[src/rtl/pattern_sched_pkg.sv]
// Shared types and constants for the bit-serial pattern scheduler.
package pattern_sched_pkg;

    typedef enum logic [2:0] {
        ST_IDLE,
        ST_CLR,
        ST_SHIFT,
        ST_DRAIN,
        ST_REPORT
    } state_t;

    localparam int NREQ_DEF      = 4;
    localparam int WORD_W_DEF    = 16;
    localparam int DRAIN_CYC_DEF = 2;
    localparam int CNT_W         = 4;

    // Detector symbol encoding on det_d_o.
    localparam logic BIT_B = 1'b1;
    localparam logic BIT_C = 1'b0;

    function automatic logic [CNT_W-1:0] sat_inc(input logic [CNT_W-1:0] v);
        return (v == {CNT_W{1'b1}}) ? v : v + 1'b1;
    endfunction

endpackage

[src/rtl/pattern_sched_rr_arbiter.sv]
// Round-robin arbiter: combinational one-hot grant, pointer advances past the winner on en.
module rr_arbiter #(
    parameter int N     = 4,
    parameter int IDX_W = (N > 1) ? $clog2(N) : 1
) (
    input  logic             clk,
    input  logic             rst,
    input  logic [N-1:0]     req,
    input  logic             en,
    output logic [N-1:0]     grant,
    output logic [IDX_W-1:0] idx
);

    logic [IDX_W-1:0] ptr;
    logic [IDX_W-1:0] k;
    logic             found;

    // Scan starting at ptr, wrapping, first requester wins.
    always_comb begin
        grant = '0;
        idx   = '0;
        found = 1'b0;
        k     = '0;
        for (int i = 0; i < N; i++) begin
            k = IDX_W'((int'(ptr) + i) % N);
            if (!found && req[k]) begin
                found    = 1'b1;
                grant[k] = 1'b1;
                idx      = k;
            end
        end
    end

    always_ff @(posedge clk or posedge rst) begin
        if (rst) begin
            ptr <= '0;
        end else if (en) begin
            ptr <= (int'(idx) == N - 1) ? '0 : idx + 1'b1;
        end
    end

endmodule

[src/rtl/pattern_sched.sv]
// Time-shares one bit-serial BBCBC detector among NREQ requesters; reports a hit count per word.
module pattern_sched
    import pattern_sched_pkg::*;
#(
    parameter int NREQ      = NREQ_DEF,
    parameter int WORD_W    = WORD_W_DEF,
    parameter int DRAIN_CYC = DRAIN_CYC_DEF,
    localparam int ID_W     = (NREQ > 1) ? $clog2(NREQ) : 1
) (
    input  logic                   clk,
    input  logic                   rst,
    input  logic [NREQ-1:0]        req_i,
    input  logic [NREQ*WORD_W-1:0] word_i,
    output logic [NREQ-1:0]        ack_o,
    output logic                   busy_o,
    output logic                   det_clr_o,
    output logic                   det_d_o,
    output logic                   det_valid_o,
    input  logic                   det_hit_i,
    output logic                   result_valid_o,
    output logic [ID_W-1:0]        result_id_o,
    output logic [CNT_W-1:0]       result_cnt_o
);

    localparam int CYC_MAX = (WORD_W > DRAIN_CYC) ? WORD_W : DRAIN_CYC;
    localparam int CYC_W   = $clog2(CYC_MAX + 1);

    state_t            state, state_nx;
    logic [CYC_W-1:0]  cyc, cyc_nx;
    logic [CNT_W-1:0]  hits, hits_nx;
    logic [WORD_W-1:0] sreg;
    logic [NREQ-1:0]   gnt;
    logic [ID_W-1:0]   gnt_idx;
    logic [ID_W-1:0]   id_q;
    logic              grant_en;

    rr_arbiter #(
        .N     (NREQ),
        .IDX_W (ID_W)
    ) u_arb (
        .clk   (clk),
        .rst   (rst),
        .req   (req_i),
        .en    (grant_en),
        .grant (gnt),
        .idx   (gnt_idx)
    );

    always_comb begin
        state_nx = state;
        cyc_nx   = cyc;
        hits_nx  = hits;
        grant_en = 1'b0;
        case (state)
            ST_IDLE: begin
                if (|req_i) begin
                    grant_en = 1'b1;
                    state_nx = ST_CLR;
                end
            end
            ST_CLR: begin
                state_nx = ST_SHIFT;
                cyc_nx   = '0;
                hits_nx  = '0;
            end
            ST_SHIFT: begin
                if (det_hit_i) hits_nx = sat_inc(hits);
                if (cyc == CYC_W'(WORD_W - 1)) begin
                    cyc_nx   = '0;
                    state_nx = (DRAIN_CYC == 0) ? ST_REPORT : ST_DRAIN;
                end else begin
                    cyc_nx = cyc + 1'b1;
                end
            end
            ST_DRAIN: begin
                if (det_hit_i) hits_nx = sat_inc(hits);
                if (cyc == CYC_W'(DRAIN_CYC - 1)) begin
                    cyc_nx   = '0;
                    state_nx = ST_REPORT;
                end else begin
                    cyc_nx = cyc + 1'b1;
                end
            end
            ST_REPORT: state_nx = ST_IDLE;
            default:   state_nx = ST_IDLE;
        endcase
    end

    // Outputs are registered from the next state so each one lines up with the state it belongs to.
    always_ff @(posedge clk or posedge rst) begin
        if (rst) begin
            state          <= ST_IDLE;
            cyc            <= '0;
            hits           <= '0;
            id_q           <= '0;
            ack_o          <= '0;
            busy_o         <= 1'b0;
            det_clr_o      <= 1'b0;
            det_d_o        <= 1'b0;
            det_valid_o    <= 1'b0;
            result_valid_o <= 1'b0;
            result_id_o    <= '0;
            result_cnt_o   <= '0;
        end else begin
            state          <= state_nx;
            cyc            <= cyc_nx;
            hits           <= hits_nx;
            if (grant_en) id_q <= gnt_idx;
            ack_o          <= grant_en ? gnt : '0;
            det_clr_o      <= grant_en;
            busy_o         <= (state_nx != ST_IDLE);
            det_valid_o    <= (state_nx == ST_SHIFT) || (state_nx == ST_DRAIN);
            det_d_o        <= (state_nx == ST_SHIFT) ? sreg[WORD_W-1] : BIT_C;
            result_valid_o <= (state_nx == ST_REPORT);
            if (state_nx == ST_REPORT) begin
                result_id_o  <= id_q;
                result_cnt_o <= hits_nx;
            end
        end
    end

    // Word shifter: loaded at grant, MSB presented first.
    always_ff @(posedge clk) begin
        if (grant_en) begin
            sreg <= word_i[gnt_idx*WORD_W +: WORD_W];
        end else if (state_nx == ST_SHIFT) begin
            sreg <= {sreg[WORD_W-2:0], BIT_C};
        end
    end

endmodule

[config.mk]
export PLATFORM = asap7
export DESIGN_NAME = pattern_sched
export DESIGN_NICKNAME = d
export VERILOG_FILES = /design/src/rtl/pattern_sched_pkg.sv /design/src/rtl/pattern_sched_rr_arbiter.sv /design/src/rtl/pattern_sched.sv
export SDC_FILE = /design/constraint.sdc
export NUM_CORES = 1
export LEC_CHECK = 0
export ABC_AREA = 1
export BUFFER_PORTS_ARGS = -buffer_cell BUFx2_ASAP7_75t_R
export CAP_MARGIN = 10
export CORE_ASPECT_RATIO = 1.4
export CORE_MARGIN = 2
export CORE_UTILIZATION = 50
export CORNER = TC
export DETAILED_ROUTE_END_ITERATION = 12
export PLACE_DENSITY = 0.78
export SLEW_MARGIN = 20
export SYNTH_ARGS = -nofsm -noshare
export SYNTH_HDL_FRONTEND = slang
export SYNTH_SLANG_ARGS = --single-unit
[constraint.sdc]
# times in ps, capacitances in fF
create_clock -name clk -period 360 [get_ports clk]
set_input_delay 72 -clock clk [delete_from_list [all_inputs] [get_ports clk]]
set_output_delay 72 -clock clk [all_outputs]
set_load 3 [all_outputs]
==> results.txt, run 1 <==
----------------------------------------------------
[Floorplanning]
  Starting density of the core ... 51.8%
  Count of standard-cell rows ... 43
  Area inside the core boundary ... about 100 um^2
  Die W ... between 10 and 15 um
  # IOs ... 86
  Die area ... between 150 and 200 um^2
  Die boundary height ... 15.9 um

[Route]
  Antenna viol nets, final ... 0
  WL/cell ... 1.73 um
  Post-detailed-route DRC marker count ... 0
  Initial DRC count ... just under 80
  DRT Pass-1 Iters ... 3
  M2 Routed Length ... 336 um
  Sum of M3 wire segment lengths after detailed routing ... between 500 and 600 um
  Top metal layer carrying routed signals ... M5
  Total wire length after detailed routing ... between 1 and 1.5 mm
  Routed length on M4 ... ~110 um
  Average via count per standard cell ... ~6
  Total number of vias ... ~3,800

[Placement]
  Last weighted congestion value of the routability-driven placer ... about 0.57
  Placed Instance Area ... approximately 60 um^2
  Detailed placer's ending HPWL ... slightly below 900 um
  Count of input and output buffers ... 85

[STA]
  Max Slew Vio Count ... 0
  Part of the cycle the worst path needs ... 102%
  Final number of hold-violating endpoints ... 0
  FMAX ... 2.72 GHz
  Worst Skew ... ~3.3 ps
  Number of endpoints failing setup at the final stage ... 11
  Headroom to the max-slew limit ... between 60 and 70%
  Slew @ Worst Pin ... 114 ps
  Minimum period implied by the final worst setup slack ... approximately 370 ps
  Unrepaired setup endpoints after global routing ... true
  Setup WS post-layout ... -7.24 ps

[Synthesis]
  Post-synthesis instance area ... 50.7 um^2
  Number of different library cells in the post-synthesis netlist ... 35
  Register area share after synthesis ... a little under a third
  Cell types with the largest area share after synthesis ... DFFASRHQNx1_ASAP7_75t_R 22%, NAND2x1_ASAP7_75t_R 12%, OAI21x1_ASAP7_75t_R 11%, DFFHQNx1_ASAP7_75t_R 9.2%, NAND3x1_ASAP7_75t_R 7.3%
  Number of register bits inferred by synthesis ... 45
  Async set-or-reset flop fraction in the synthesized netlist ... 64.4%
  Number of synthesis warnings ... 1
  Synthesized area per cell ... approximately 0.12 um^2
  Cell accounting for the most synthesized area ... DFFASRHQNx1_ASAP7_75t_R
  Post-synthesis instance total ... between 400 and 500
  Area share of the largest cell type after synthesis ... between 20 and 25%
  Leading register cell type out of synthesis ... DFFASRHQNx1_ASAP7_75t_R

[Clock tree]
  Number of sinks on the clock net ... 45
  Clock latency of the later-clocked register in the worst-skew pair ... approximately 57 ps
  Deepest clock path buffer count ... 2
  Root Buffer ... BUFx4_ASAP7_75t_R
  Number of clock buffers inserted by TritonCTS ... 5
  Register clock-pin slew on the reported worst setup and hold paths ... ~25 ps
  Clock tree from TritonCTS ... built
  H-tree depth ... 2

[Worst setup path]
  Start point of the critical path ... u_arb.ptr[0]$_DFFE_PP0P_
  Required time reported for the critical path endpoint ... 406 ps
  R2R Setup Slk ... -7 ps
  Data arrival, critical path ... between 400 and 500 ps
  Critical setup path kind ... flip-flop to flip-flop
  CP max FO ... 6
  R2r startpoint ... u_arb.ptr[0]$_DFFE_PP0P_
  Nature of the critical path endpoint ... flip-flop
  Critical Path Source Type ... flip-flop

[Global routing]
  Remaining Overflow, GRT ... 0
  Wire length of the first global-routing pass ... 1.69 mm
  Global-route usage over all layers ... under 10%
  Via count of the first global-routing pass ... approximately 3,700
  Maximum number of pins on one net before global-route repair ... 30

[Worst hold path]
  Worst min-delay path category ... input port to async pin

[Layout]
  Post-layout utilization of the core ... about 67%
  Commonest cells after routing, fill and taps aside ... 86 x BUFx2_ASAP7_75t_R, 63 x NAND2x1_ASAP7_75t_R, 53 x INVx1_ASAP7_75t_R, 49 x OAI21x1_ASAP7_75t_R, 37 x NOR2x1_ASAP7_75t_R
  Antenna cell count ... 0
  Most frequent standard cell in the layout excluding fill and tap cells ... BUFx2_ASAP7_75t_R
  Area growth syn-to-layout ... 29.1%
  Total non-filler cell area in the finished layout ... roughly 65 um^2
  Final-stage net count ... approximately 630
  Fraction of layout cells with a size suffix above 1 ... 33.5%

[Run status]
  Run status ... complete, but fails checks
  Failing checks ... setup timing

[Flow run]
  Number of maximum-capacitance violations ... 0

----------------------------------------------------
## critical path: stages (launching register included)
cell and delay (ps):
DFFASRHQNx1_ASAP7_75t_R 74, BUFx6f_ASAP7_75t_R 30, INVx3_ASAP7_75t_R 14, NAND2x2_ASAP7_75t_R 12
AOI21x1_ASAP7_75t_R 22, NOR2x2_ASAP7_75t_R 22, OAI21x1_ASAP7_75t_R 21, BUFx3_ASAP7_75t_R 27
OAI21x1_ASAP7_75t_R 13, NAND2x1_ASAP7_75t_R 26, BUFx6f_ASAP7_75t_R 29, BUFx12f_ASAP7_75t_R 19
AND2x2_ASAP7_75t_R 20, OAI21x1_ASAP7_75t_R 10, NAND2x1_ASAP7_75t_R 11
## through the flow
step	setup TNS, ps	cells	hold slack [ps]	setup WS, ps
after CTS	0	627	46.4	0.824
after detailed placement	-258	612	67.2	-23.2
after global placement	-123	612	66.3	-15.0
final	-52.4	641	20.1	-7.24
after floorplan	-211	439	64.2	-19.0
after global routing	-244	641	21.4	-16.8
## registers in the layout, summed over array words and instances (netlist names)
signal and cells:
sreg 16, cyc 5, ack_o 4, hits 4
result_cnt_o 4, id_q 2, result_id_o 2, state 2
u_arb.ptr 2, busy_o 1, det_clr_o 1, det_d_o 1
result_valid_o 1
## cell families after synthesis
kind of cell              after synthesis  share of synthesized area [%]
AOI/OAI and AO/OA                     108                           24.1
xor gates and xnor gates                3                          0.949
buffers and inverters                  79                           9.41
DFF                                    45                           30.9
other                                   1                         0.0863
and+or+nand+nor                       175                           34.6
## cells in the mapped netlist (2+ instances only)
| master | instances |
|---|---|
| AND3x1_ASAP7_75t_R | 15 |
| NAND2x1_ASAP7_75t_R | 68 |
| AO21x1_ASAP7_75t_R | 14 |
| NOR2x1_ASAP7_75t_R | 40 |
| INVx1_ASAP7_75t_R | 53 |
| AOI21x1_ASAP7_75t_R | 29 |
| OA21x2_ASAP7_75t_R | 6 |
| INVx2_ASAP7_75t_R | 5 |
| AOI22x1_ASAP7_75t_R | 3 |
| NAND3x1_ASAP7_75t_R | 23 |
| OAI21x1_ASAP7_75t_R | 49 |
| BUFx2_ASAP7_75t_R | 11 |
| AO32x1_ASAP7_75t_R | 5 |
| DFFASRHQNx1_ASAP7_75t_R | 29 |
| BUFx6f_ASAP7_75t_R | 3 |
| NOR2x2_ASAP7_75t_R | 5 |
| DFFHQNx1_ASAP7_75t_R | 16 |
| BUFx3_ASAP7_75t_R | 3 |
| XOR2x2_ASAP7_75t_R | 2 |
| AND2x2_ASAP7_75t_R | 16 |
| NAND2x2_ASAP7_75t_R | 2 |
## path summary, 6_finish.rpt
check | cells past startpoint | endpoint
worst min register to register | 2 | det_d_o$_DFF_PP0_
min in group clk | 4 | sreg[5]$_DFFE_PP_
worst max-delay path | 14 | sreg[3]$_DFFE_PP_
max in group asynchronous | 4 | state[1]$_DFF_PP0_
worst max register to register | 14 | sreg[3]$_DFFE_PP_
worst min-delay path | 2 | hits[0]$_DFF_PP0_
## metal layers
metal	GRT usage [%]	vias to the layer above
M3	14.4	182
M1	-	1578
M7	0	-
M6	0	0
M4	2.76	50
M2	11.5	2026
M5	2.38	0
## final cells by class
| cell class | instances | area (um^2) |
|---|---|---|
| clock buffers | 7 | 0.787 |
| clock inverters | 1 | 0.0729 |
| fillers | 523 | 32.4 |
| inverters | 59 | 2.70 |
| multi-input cells | 287 | 31.2 |
| flip-flops and latches | 45 | 15.7 |
| well taps | 86 | 2.51 |
| tie cells | 29 | 1.27 |
| repair buffers | 127 | 11.2 |
## repair_timing
action	CTS	global route
hold endpoints to repair	0	0
hold buffers	0	0
gates resized for setup	8	31
setup buffers	5	9
pin swaps	5	22
cloned	2	3
setup endpoints to repair	16	19
Power of run 1 is left out: the tool's default activity adds up to more than one toggle a clock period on the data nets, which glitch-free logic cannot reach.
==> run 2: changes to the inputs <==
--- a/config.mk
+++ b/config.mk
@@ -10,10 +10,10 @@
 export CAP_MARGIN = 10
 export CORE_ASPECT_RATIO = 1.4
 export CORE_MARGIN = 2
-export CORE_UTILIZATION = 50
+export CORE_UTILIZATION = 51
 export CORNER = TC
 export DETAILED_ROUTE_END_ITERATION = 12
-export PLACE_DENSITY = 0.78
+export PLACE_DENSITY = 0.86
 export SLEW_MARGIN = 20
 export SYNTH_ARGS = -nofsm -noshare
 export SYNTH_HDL_FRONTEND = slang
==> run 2 against run 1 <==
Net effect: the run still ends with setup timing unresolved; design area about the same; final cell count grew 0.47%; via count up 5.1%; sequential share of layout area about the same; die area shrank 1.4%; wire length grew 6.5%; clock skew grew 0.13 ps; hold slack got worse by 5.7 ps; first-iteration DRC count increased by 20%; maximum frequency decreased by 0.62%; critical path depth increased by 1; worst setup slack lost 2.3 ps.
==> results.txt, run 2 (same netlist as run 1, synthesis figures left out) <==
----------------------------------------------------
[Run status]
  Run status ... complete, but fails checks (unchanged)
  Failing checks ... setup timing (unchanged)

[Layout]
  Register with the highest flop count ... sreg (unchanged)
  Fraction of layout cells with a size suffix above 1 ... 34.2% (was 33.5%)
  Max reg flops ... 16 (unchanged)
  Final-stage net count ... 628 (was 625)
  Commonest cells after routing, fill and taps aside ... 87 x BUFx2_ASAP7_75t_R, 64 x NAND2x1_ASAP7_75t_R, 52 x INVx1_ASAP7_75t_R, 49 x OAI21x1_ASAP7_75t_R, 34 x NOR2x1_ASAP7_75t_R (was 86 x BUFx2_ASAP7_75t_R, 63 x NAND2x1_ASAP7_75t_R, 53 x INVx1_ASAP7_75t_R, 49 x OAI21x1_ASAP7_75t_R, 37 x NOR2x1_ASAP7_75t_R)
  Most frequent standard cell in the layout excluding fill and tap cells ... BUFx2_ASAP7_75t_R (unchanged)
  Registers with the highest flip-flop counts ... sreg: 16 flops, cyc: 5 flops (unchanged)
  Total non-filler cell area in the finished layout ... 65.4 um^2 (about the same)
  Area growth syn-to-layout ... 29.0% (was 29.1%)
  Antenna cell count ... 0 (unchanged)

[Clock tree]
  Clock latency of the later-clocked register in the worst-skew pair ... 58 ps (was 57 ps)
  Deepest clock path buffer count ... 2 (unchanged)
  Post-CTS Hold Fix Bufs ... 0 (unchanged)
  Number of sinks on the clock net ... 45 (unchanged)
  Number of clock buffers inserted by TritonCTS ... 5 (unchanged)
  Root Buffer ... BUFx4_ASAP7_75t_R (unchanged)
  Register clock-pin slew on the reported worst setup and hold paths ... 28 ps (was 25 ps)
  Clock tree from TritonCTS ... built (unchanged)
  H-tree depth ... 2 (unchanged)

[STA]
  Max Slew Vio Count ... 0 (unchanged)
  Unrepaired setup endpoints after global routing ... true (unchanged)
  Minimum period implied by the final worst setup slack ... 370 ps (was 367 ps)
  Headroom to the max-slew limit ... 64.5% (was 64.2%)
  Part of the cycle the worst path needs ... 103% (was 102%)
  FMAX ... 2.71 GHz (was 2.72 GHz)
  Worst Skew ... 3.45 ps (was 3.31 ps)
  Final number of hold-violating endpoints ... 0 (unchanged)
  Slew @ Worst Pin ... 114 ps (about the same)
  Setup WS post-layout ... -9.55 ps (was -7.24 ps)
  Number of endpoints failing setup at the final stage ... 18 (was 11)

[Placement]
  Placed Instance Area ... 61.0 um^2 (was 60.9 um^2)
  Count of input and output buffers ... 85 (unchanged)
  Last weighted congestion value of the routability-driven placer ... 0.548 (was 0.573)
  Detailed placer's ending HPWL ... 896 um (was 880 um)

[Route]
  Antenna viol nets, final ... 0 (unchanged)
  WL/cell ... 1.84 um (was 1.73 um)
  Total number of vias ... 4,033 (was 3,836)
  Average via count per standard cell ... 6.26 (was 5.98)
  Total wire length after detailed routing ... 1.18 mm (was 1.11 mm)
  Initial DRC count ... 95 (was 79)
  DRT Pass-1 Iters ... 4 (was 3)
  Post-detailed-route DRC marker count ... 0 (unchanged)

[Floorplanning]
  # IOs ... 86 (unchanged)
  Die boundary height ... 15.8 um (was 15.9 um)
  Starting density of the core ... 52.2% (was 51.8%)
  Die W ... 12.4 um (was 12.5 um)
  Count of standard-cell rows ... 43 (unchanged)
  Die area ... 196 um^2 (was 199 um^2)
  Area inside the core boundary ... 97.2 um^2 (was 97.8 um^2)

[Flow run]
  Number of maximum-capacitance violations ... 0 (unchanged)

[Worst setup path]
  Critical setup path kind ... flip-flop to flip-flop (unchanged)
  Data arrival, critical path ... 417 ps (was 413 ps)
  Critical Path Source Type ... flip-flop (unchanged)
  Nature of the critical path endpoint ... flip-flop (unchanged)
  CP max FO ... 7 (was 6)
  Required time reported for the critical path endpoint ... 407 ps (was 406 ps)

[Global routing]
  Maximum number of pins on one net before global-route repair ... 30 (unchanged)
  Remaining Overflow, GRT ... 0 (unchanged)
  Global-route usage over all layers ... 6.76% (was 6.42%)
  Wire length of the first global-routing pass ... 1.76 mm (was 1.69 mm)
  Via count of the first global-routing pass ... 3,801 (was 3,722)

[Worst hold path]
  Worst min-delay path category ... input port to async pin (unchanged)

----------------------------------------------------
run 2: changes by cell type in the layout (fill, tap and decap cells not counted), sizes merged:
cell,change
BUF,+1
INV,+2
run 2: worst paths after layout:
check                                         startpoint                     endpoint  slack, ps  depth (start not counted)
worst max-delay path            u_arb.ptr[0]$_DFFE_PP0P_           sreg[10]$_DFFE_PP_        -10                         15
min in group clk                              word_i[55]            sreg[7]$_DFFE_PP_         47                          4
worst min register to register        sreg[15]$_DFFE_PP_            det_d_o$_DFF_PP0_         66                          2
worst max register to register  u_arb.ptr[0]$_DFFE_PP0P_           sreg[10]$_DFFE_PP_        -10                         15
max in group asynchronous                            rst           cyc[0]$_DFFE_PP0P_        265                          4
worst min-delay path                                 rst  result_cnt_o[1]$_DFFE_PP0P_         14                          2
run 2: layer usage:
layer,global-route usage [%],up-vias,wire [um]
M4,2.96,62,102
M2,12.1,2154,345
M5,3.07,0,86
M3,14.8,232,650
M6,0,0,0
M7,0,-,0
M1,-,1585,-
run 2: area by class of cell:
cell class                 instances  area, um^2
clock buffer                       5       0.510
clock inverter                     3       0.262
fill                             492        31.8
inverter                          59        2.74
multi-input combinational        287        31.0
sequential                        45        15.7
tap                               86        2.51
tie                               29        1.27
timing repair buffer             130        11.4
run 2: through the flow:
| step | std cells | utilization, % | setup WS, ps | TNS (ps) | hold WS [ps] |
|---|---|---|---|---|---|
| after detailed placement | 612 | 62.8 | -16.6 | -196 | 68.1 |
| after global placement | 612 | 62.8 | -7.01 | -45.8 | 66.6 |
| after CTS | 628 | 64.6 | 0.468 | 0 | 45.5 |
| after floorplan | 439 | - | -19.0 | -211 | 64.2 |
| after global routing | 644 | 67.3 | -20.2 | -306 | 14.8 |
| final | 644 | 67.3 | -9.55 | -71.4 | 14.4 |
run 2: critical path: stages (launching register included):
cell,delay (ps)
DFFASRHQNx1_ASAP7_75t_R,69
BUFx6f_ASAP7_75t_R,30
BUFx3_ASAP7_75t_R,21
NAND2x1_ASAP7_75t_R,14
INVx2_ASAP7_75t_R,16
NOR2x2_ASAP7_75t_R,15
NOR2x1_ASAP7_75t_R,14
OAI21x1_ASAP7_75t_R,23
NOR2x2_ASAP7_75t_R,23
NAND2x1_ASAP7_75t_R,21
BUFx3_ASAP7_75t_R,24
NAND2x2_ASAP7_75t_R,11
BUFx3_ASAP7_75t_R,25
AOI21x1_ASAP7_75t_R,18
NOR2x1_ASAP7_75t_R,18
OAI21x1_ASAP7_75t_R,13
run 2: what timing repair did:
action                                  4_1_cts  5_1_grt
endpoints found under the hold margin         0        0
endpoints found under the setup margin       16       21
gates resized for setup                       5       23
pin swaps                                     6       18
cloned                                        1        3
setup buffers                                 7       11
Power of run 2 is left out for the same reason.
==> run 3: changes to the inputs <==
--- a/config.mk
+++ b/config.mk
@@ -13,8 +13,11 @@
 export CORE_UTILIZATION = 51
 export CORNER = TC
 export DETAILED_ROUTE_END_ITERATION = 12
+export HOLD_SLACK_MARGIN = 3.0
 export PLACE_DENSITY = 0.86
 export SLEW_MARGIN = 20
 export SYNTH_ARGS = -nofsm -noshare
 export SYNTH_HDL_FRONTEND = slang
+export SYNTH_HIERARCHICAL = 1
+export SYNTH_MINIMUM_KEEP_SIZE = 0
 export SYNTH_SLANG_ARGS = --single-unit
==> run 3 against run 2 <==
Net effect: the flow still finishes with violations (setup timing); clock skew down 0.058 ps; final cell count up 1.2%; non-clock buffer count down 1; synthesized cell count up 1.9%; design area about the same; critical path depth unchanged; sequential share of layout area about the same; largest cell class unchanged; highest routed layer unchanged.
==> results.txt, run 3 <==
----------------------------------------------------
[STA]
  Setup WS post-layout ... -46.2 ps (was -9.55 ps)
  Slew @ Worst Pin ... 227 ps (was 114 ps)
  Headroom to the max-slew limit ... 29.0% (was 64.5%)
  Final number of hold-violating endpoints ... 0 (unchanged)
  Minimum period implied by the final worst setup slack ... 406 ps (was 370 ps)
  FMAX ... 2.46 GHz (was 2.71 GHz)
  Max Slew Vio Count ... 0 (unchanged)
  Number of endpoints failing setup at the final stage ... 18 (unchanged)
  Unrepaired setup endpoints after global routing ... true (unchanged)
  Part of the cycle the worst path needs ... 113% (was 103%)
  Worst hold-check slack ... 9.74 ps (was 14.4 ps)
  Worst Skew ... 3.39 ps (was 3.45 ps)

[Placement]
  Count of input and output buffers ... 85 (unchanged)
  Worst setup slack before clock tree synthesis ... -62.2 ps (was -16.6 ps)
  Placed Cells ... 636 (was 612)
  Last weighted congestion value of the routability-driven placer ... 0.528 (was 0.548)
  Detailed placer's ending HPWL ... 928 um (was 896 um)
  Placed Instance Area ... 63.6 um^2 (was 61.0 um^2)

[Synthesis]
  Post-synthesis instance area ... 51.6 um^2 (was 50.7 um^2)
  Synthesized area per cell ... 0.123 um^2 (about the same)
  Largest family of logic cells by synthesized area ... simple AND/OR/NAND/NOR gates (unchanged)
  Register area share after synthesis ... 30.3% (was 30.9%)
  Number of synthesis warnings ... 33 (was 1)
  Cell with the most instances after synthesis ... NAND2x1_ASAP7_75t_R (unchanged)
  Simple-gate share of the synthesized area ... 32.9% (was 34.6%)
  Leading register cell type out of synthesis ... DFFASRHQNx1_ASAP7_75t_R (unchanged)
  Cell types with the largest area share after synthesis ... DFFASRHQNx1_ASAP7_75t_R 21%, OA21x2_ASAP7_75t_R 13%, NAND2x1_ASAP7_75t_R 12%, DFFHQNx1_ASAP7_75t_R 9.0%, NAND2x2_ASAP7_75t_R 7.9% (was DFFASRHQNx1_ASAP7_75t_R 22%, NAND2x1_ASAP7_75t_R 12%, OAI21x1_ASAP7_75t_R 11%, DFFHQNx1_ASAP7_75t_R 9.2%, NAND3x1_ASAP7_75t_R 7.3%)
  Adder and majority cell fraction of the synthesized area ... 0% (unchanged)
  Post-synthesis instance total ... 419 (was 411)
  Share of the synthesized area in compound gates (AO/OA/AOI/OAI) ... 26.0% (was 24.1%)
  Area share of the largest cell type after synthesis ... 21.3% (was 21.7%)
  Number of different library cells in the post-synthesis netlist ... 32 (was 35)
  Number of register bits inferred by synthesis ... 45 (unchanged)
  Xor and xnor area share after synthesis ... 1.58% (was 0.949%)
  Async set-or-reset flop fraction in the synthesized netlist ... 64.4% (unchanged)
  Cell accounting for the most synthesized area ... DFFASRHQNx1_ASAP7_75t_R (unchanged)
  Most frequent cells after synthesis ... 69 x NAND2x1_ASAP7_75t_R, 66 x OA21x2_ASAP7_75t_R, 56 x INVx1_ASAP7_75t_R (was 68 x NAND2x1_ASAP7_75t_R, 53 x INVx1_ASAP7_75t_R, 49 x OAI21x1_ASAP7_75t_R)

[Worst setup path]
  Critical Path Source Type ... flip-flop (unchanged)
  Nature of the critical path endpoint ... flip-flop (unchanged)
  Critical setup path kind ... flip-flop to flip-flop (unchanged)
  Slowest cell on crit path ... DFFASRHQNx1_ASAP7_75t_R (unchanged)
  Critical path's most frequent cell ... NOR2x2_ASAP7_75t_R (was BUFx3_ASAP7_75t_R)
  Delay of the slowest cell on the worst path ... 76 ps (was 69 ps)
  Critical-path cell list ... BUFx3 > XOR2x2 > OAI21x1 > NAND3x1 > NOR2x2 > NOR2x2 > NOR2x2 > INVx3 > BUFx6f > OA21x2 > OA21x2 > OAI21x1 > NAND2x1 > NAND2x2 > NAND2x2 (was BUFx6f > BUFx3 > NAND2x1 > INVx2 > NOR2x2 > NOR2x1 > OAI21x1 > NOR2x2 > NAND2x1 > BUFx3 > NAND2x2 > BUFx3 > AOI21x1 > NOR2x1 > OAI21x1)
  Data arrival, critical path ... 454 ps (was 417 ps)
  CP max FO ... 18 (was 7)
  Required time reported for the critical path endpoint ... 408 ps (was 407 ps)
  R2R Setup Slk ... -46 ps (was -10 ps)

[Route]
  Average via count per standard cell ... 5.83 (was 6.26)
  WL/cell ... 1.67 um (was 1.84 um)
  Initial DRC count ... 20 (was 95)
  DRT Pass-1 Iters ... 2 (was 4)
  Routed length on M4 ... 124 um (was 102 um)
  Sum of M3 wire segment lengths after detailed routing ... 565 um (was 650 um)
  M2 Routed Length ... 350 um (was 345 um)
  Total wire length after detailed routing ... 1.09 mm (was 1.18 mm)
  Total number of vias ... 3,800 (was 4,033)
  Antenna viol nets, final ... 0 (unchanged)
  Post-detailed-route DRC marker count ... 0 (unchanged)
  Top metal layer carrying routed signals ... M5 (unchanged)

[Layout]
  Sequential cell area ... 15.7 um^2 (unchanged)
  Area growth syn-to-layout ... 26.7% (was 29.0%)
  Total non-filler cell area in the finished layout ... 65.4 um^2 (about the same)
  Most frequent standard cell in the layout excluding fill and tap cells ... BUFx2_ASAP7_75t_R (unchanged)
  Fraction of layout cells with a size suffix above 1 ... 46.6% (was 34.2%)
  Fillers ... 516 (was 492)
  Max reg flops ... 16 (unchanged)
  Non-filler instance count after layout ... 652 (was 644)
  Antenna cell count ... 0 (unchanged)
  Area of combinational cells with multiple inputs ... 31.4 um^2 (was 31.0 um^2)
  Registers with the highest flip-flop counts ... sreg: 16 flops, cyc: 5 flops (unchanged)
  Commonest cells after routing, fill and taps aside ... 85 x BUFx2_ASAP7_75t_R, 67 x NAND2x1_ASAP7_75t_R, 66 x OA21x2_ASAP7_75t_R, 53 x INVx1_ASAP7_75t_R, 33 x BUFx3_ASAP7_75t_R (was 87 x BUFx2_ASAP7_75t_R, 64 x NAND2x1_ASAP7_75t_R, 52 x INVx1_ASAP7_75t_R, 49 x OAI21x1_ASAP7_75t_R, 34 x NOR2x1_ASAP7_75t_R)
  Final-stage net count ... 636 (was 628)
  Register with the highest flop count ... sreg (unchanged)

[Run status]
  Failing checks ... setup timing (unchanged)
  Run status ... complete, but fails checks (unchanged)

[Clock tree]
  H-tree depth ... 2 (unchanged)
  Clock tree from TritonCTS ... built (unchanged)
  Register clock-pin slew on the reported worst setup and hold paths ... 26 ps (was 28 ps)
  Post-CTS Hold Fix Bufs ... 0 (unchanged)
  Number of sinks on the clock net ... 45 (unchanged)
  Root Buffer ... BUFx4_ASAP7_75t_R (unchanged)
  Clock latency of the later-clocked register in the worst-skew pair ... 58 ps (about the same)
  Number of clock buffers inserted by TritonCTS ... 5 (unchanged)
  Deepest clock path buffer count ... 2 (unchanged)

[Floorplanning]
  Area inside the core boundary ... 97.8 um^2 (was 97.2 um^2)
  Count of standard-cell rows ... 43 (unchanged)
  Die area ... 199 um^2 (was 196 um^2)
  Die boundary height ... 15.9 um (was 15.8 um)
  # IOs ... 86 (unchanged)
  Starting density of the core ... 52.8% (was 52.2%)
  Die W ... 12.5 um (was 12.4 um)

[Global routing]
  Maximum number of pins on one net before global-route repair ... 28 (was 30)
  Global-route usage over all layers ... 6.81% (was 6.76%)
  Remaining Overflow, GRT ... 0 (unchanged)
  Wire length of the first global-routing pass ... 1.77 mm (was 1.76 mm)
  Via count of the first global-routing pass ... 3,907 (was 3,801)

[Flow run]
  Number of maximum-capacitance violations ... 0 (unchanged)

[Worst hold path]
  Worst min-delay path category ... input port to async pin (unchanged)

----------------------------------------------------
run 3: cell types whose count changed in the layout (fill, tap and decap cells not counted), moves of 11 or more:
cell / before / now
AND2x2_ASAP7_75t_R: 15 / 4
OA21x2_ASAP7_75t_R: 6 / 66
AOI21x1_ASAP7_75t_R: 29 / 11
NAND3x1_ASAP7_75t_R: 23 / 4
OAI21x1_ASAP7_75t_R: 49 / 26
NAND2x2_ASAP7_75t_R: 6 / 30
BUFx3_ASAP7_75t_R: 22 / 33
run 3: timing repair:
action / CTS / global route
hold endpoints to repair: 0 / 0
resized for setup: 6 / 2
setup buffers: 4 / 4
endpoints found under the setup margin: 18 / 20
pin swaps: 5 / 2
run 3: path summary, 6_finish.rpt:
check | cells after the start | from | to
worst max-delay path | 15 | u_arb/ptr[0]$_DFFE_PP0P_ | sreg[14]$_DFFE_PP_
worst min-delay path | 2 | rst | u_arb/ptr[0]$_DFFE_PP0P_
worst max register to register | 15 | u_arb/ptr[0]$_DFFE_PP0P_ | sreg[14]$_DFFE_PP_
worst min register to register | 2 | sreg[15]$_DFFE_PP_ | det_d_o$_DFF_PP0_
max in group asynchronous | 2 | rst | cyc[2]$_DFFE_PP0P_
min in group clk | 2 | sreg[15]$_DFFE_PP_ | det_d_o$_DFF_PP0_
run 3: metal layers:
| metal | vias up | track usage (%) |
|---|---|---|
| M6 | 0 | 0 |
| M7 | - | 0 |
| M5 | 0 | 2.16 |
| M3 | 193 | 15.0 |
| M1 | 1590 | - |
| M4 | 36 | 4.09 |
| M2 | 1981 | 11.7 |
run 3: cells by family (layout without fill, tap and decap cells):
family	after synthesis	after routing
simple gates	163	163
compound gates	124	124
buf+inv	80	200
flops	45	45
xor+xnor	5	5
other cells	2	29
run 3: critical path: cells and delay by family (launching register included):
| family | cells | cell delay, ps |
|---|---|---|
| and+or+nand+nor | 7 | 132 |
| AOI/OAI and AO/OA | 4 | 75 |
| xor gates and xnor gates | 1 | 41 |
| buffers and inverters | 3 | 67 |
| DFF | 1 | 76 |
run 3: final cells by class:
type / instances / share of cell area [%]
Clock buffer: 6 / 1.09
Clock inverter: 2 / 0.223
Inverter: 63 / 4.70
Multi-Input combinational cell: 292 / 48.0
Sequential cell: 45 / 23.9
Tap cell: 86 / 3.84
Tie cell: 29 / 1.94
Timing Repair Buffer: 129 / 16.3
run 3: metrics by stage:
stage	setup TNS, ps	utilization, %
after floorplan	-858	-
after global placement	-811	65.0
after detailed placement	-942	65.0
after CTS	-687	66.4
after global routing	-960	66.9
final	-698	66.9
Power of run 3 is left out for the same reason.
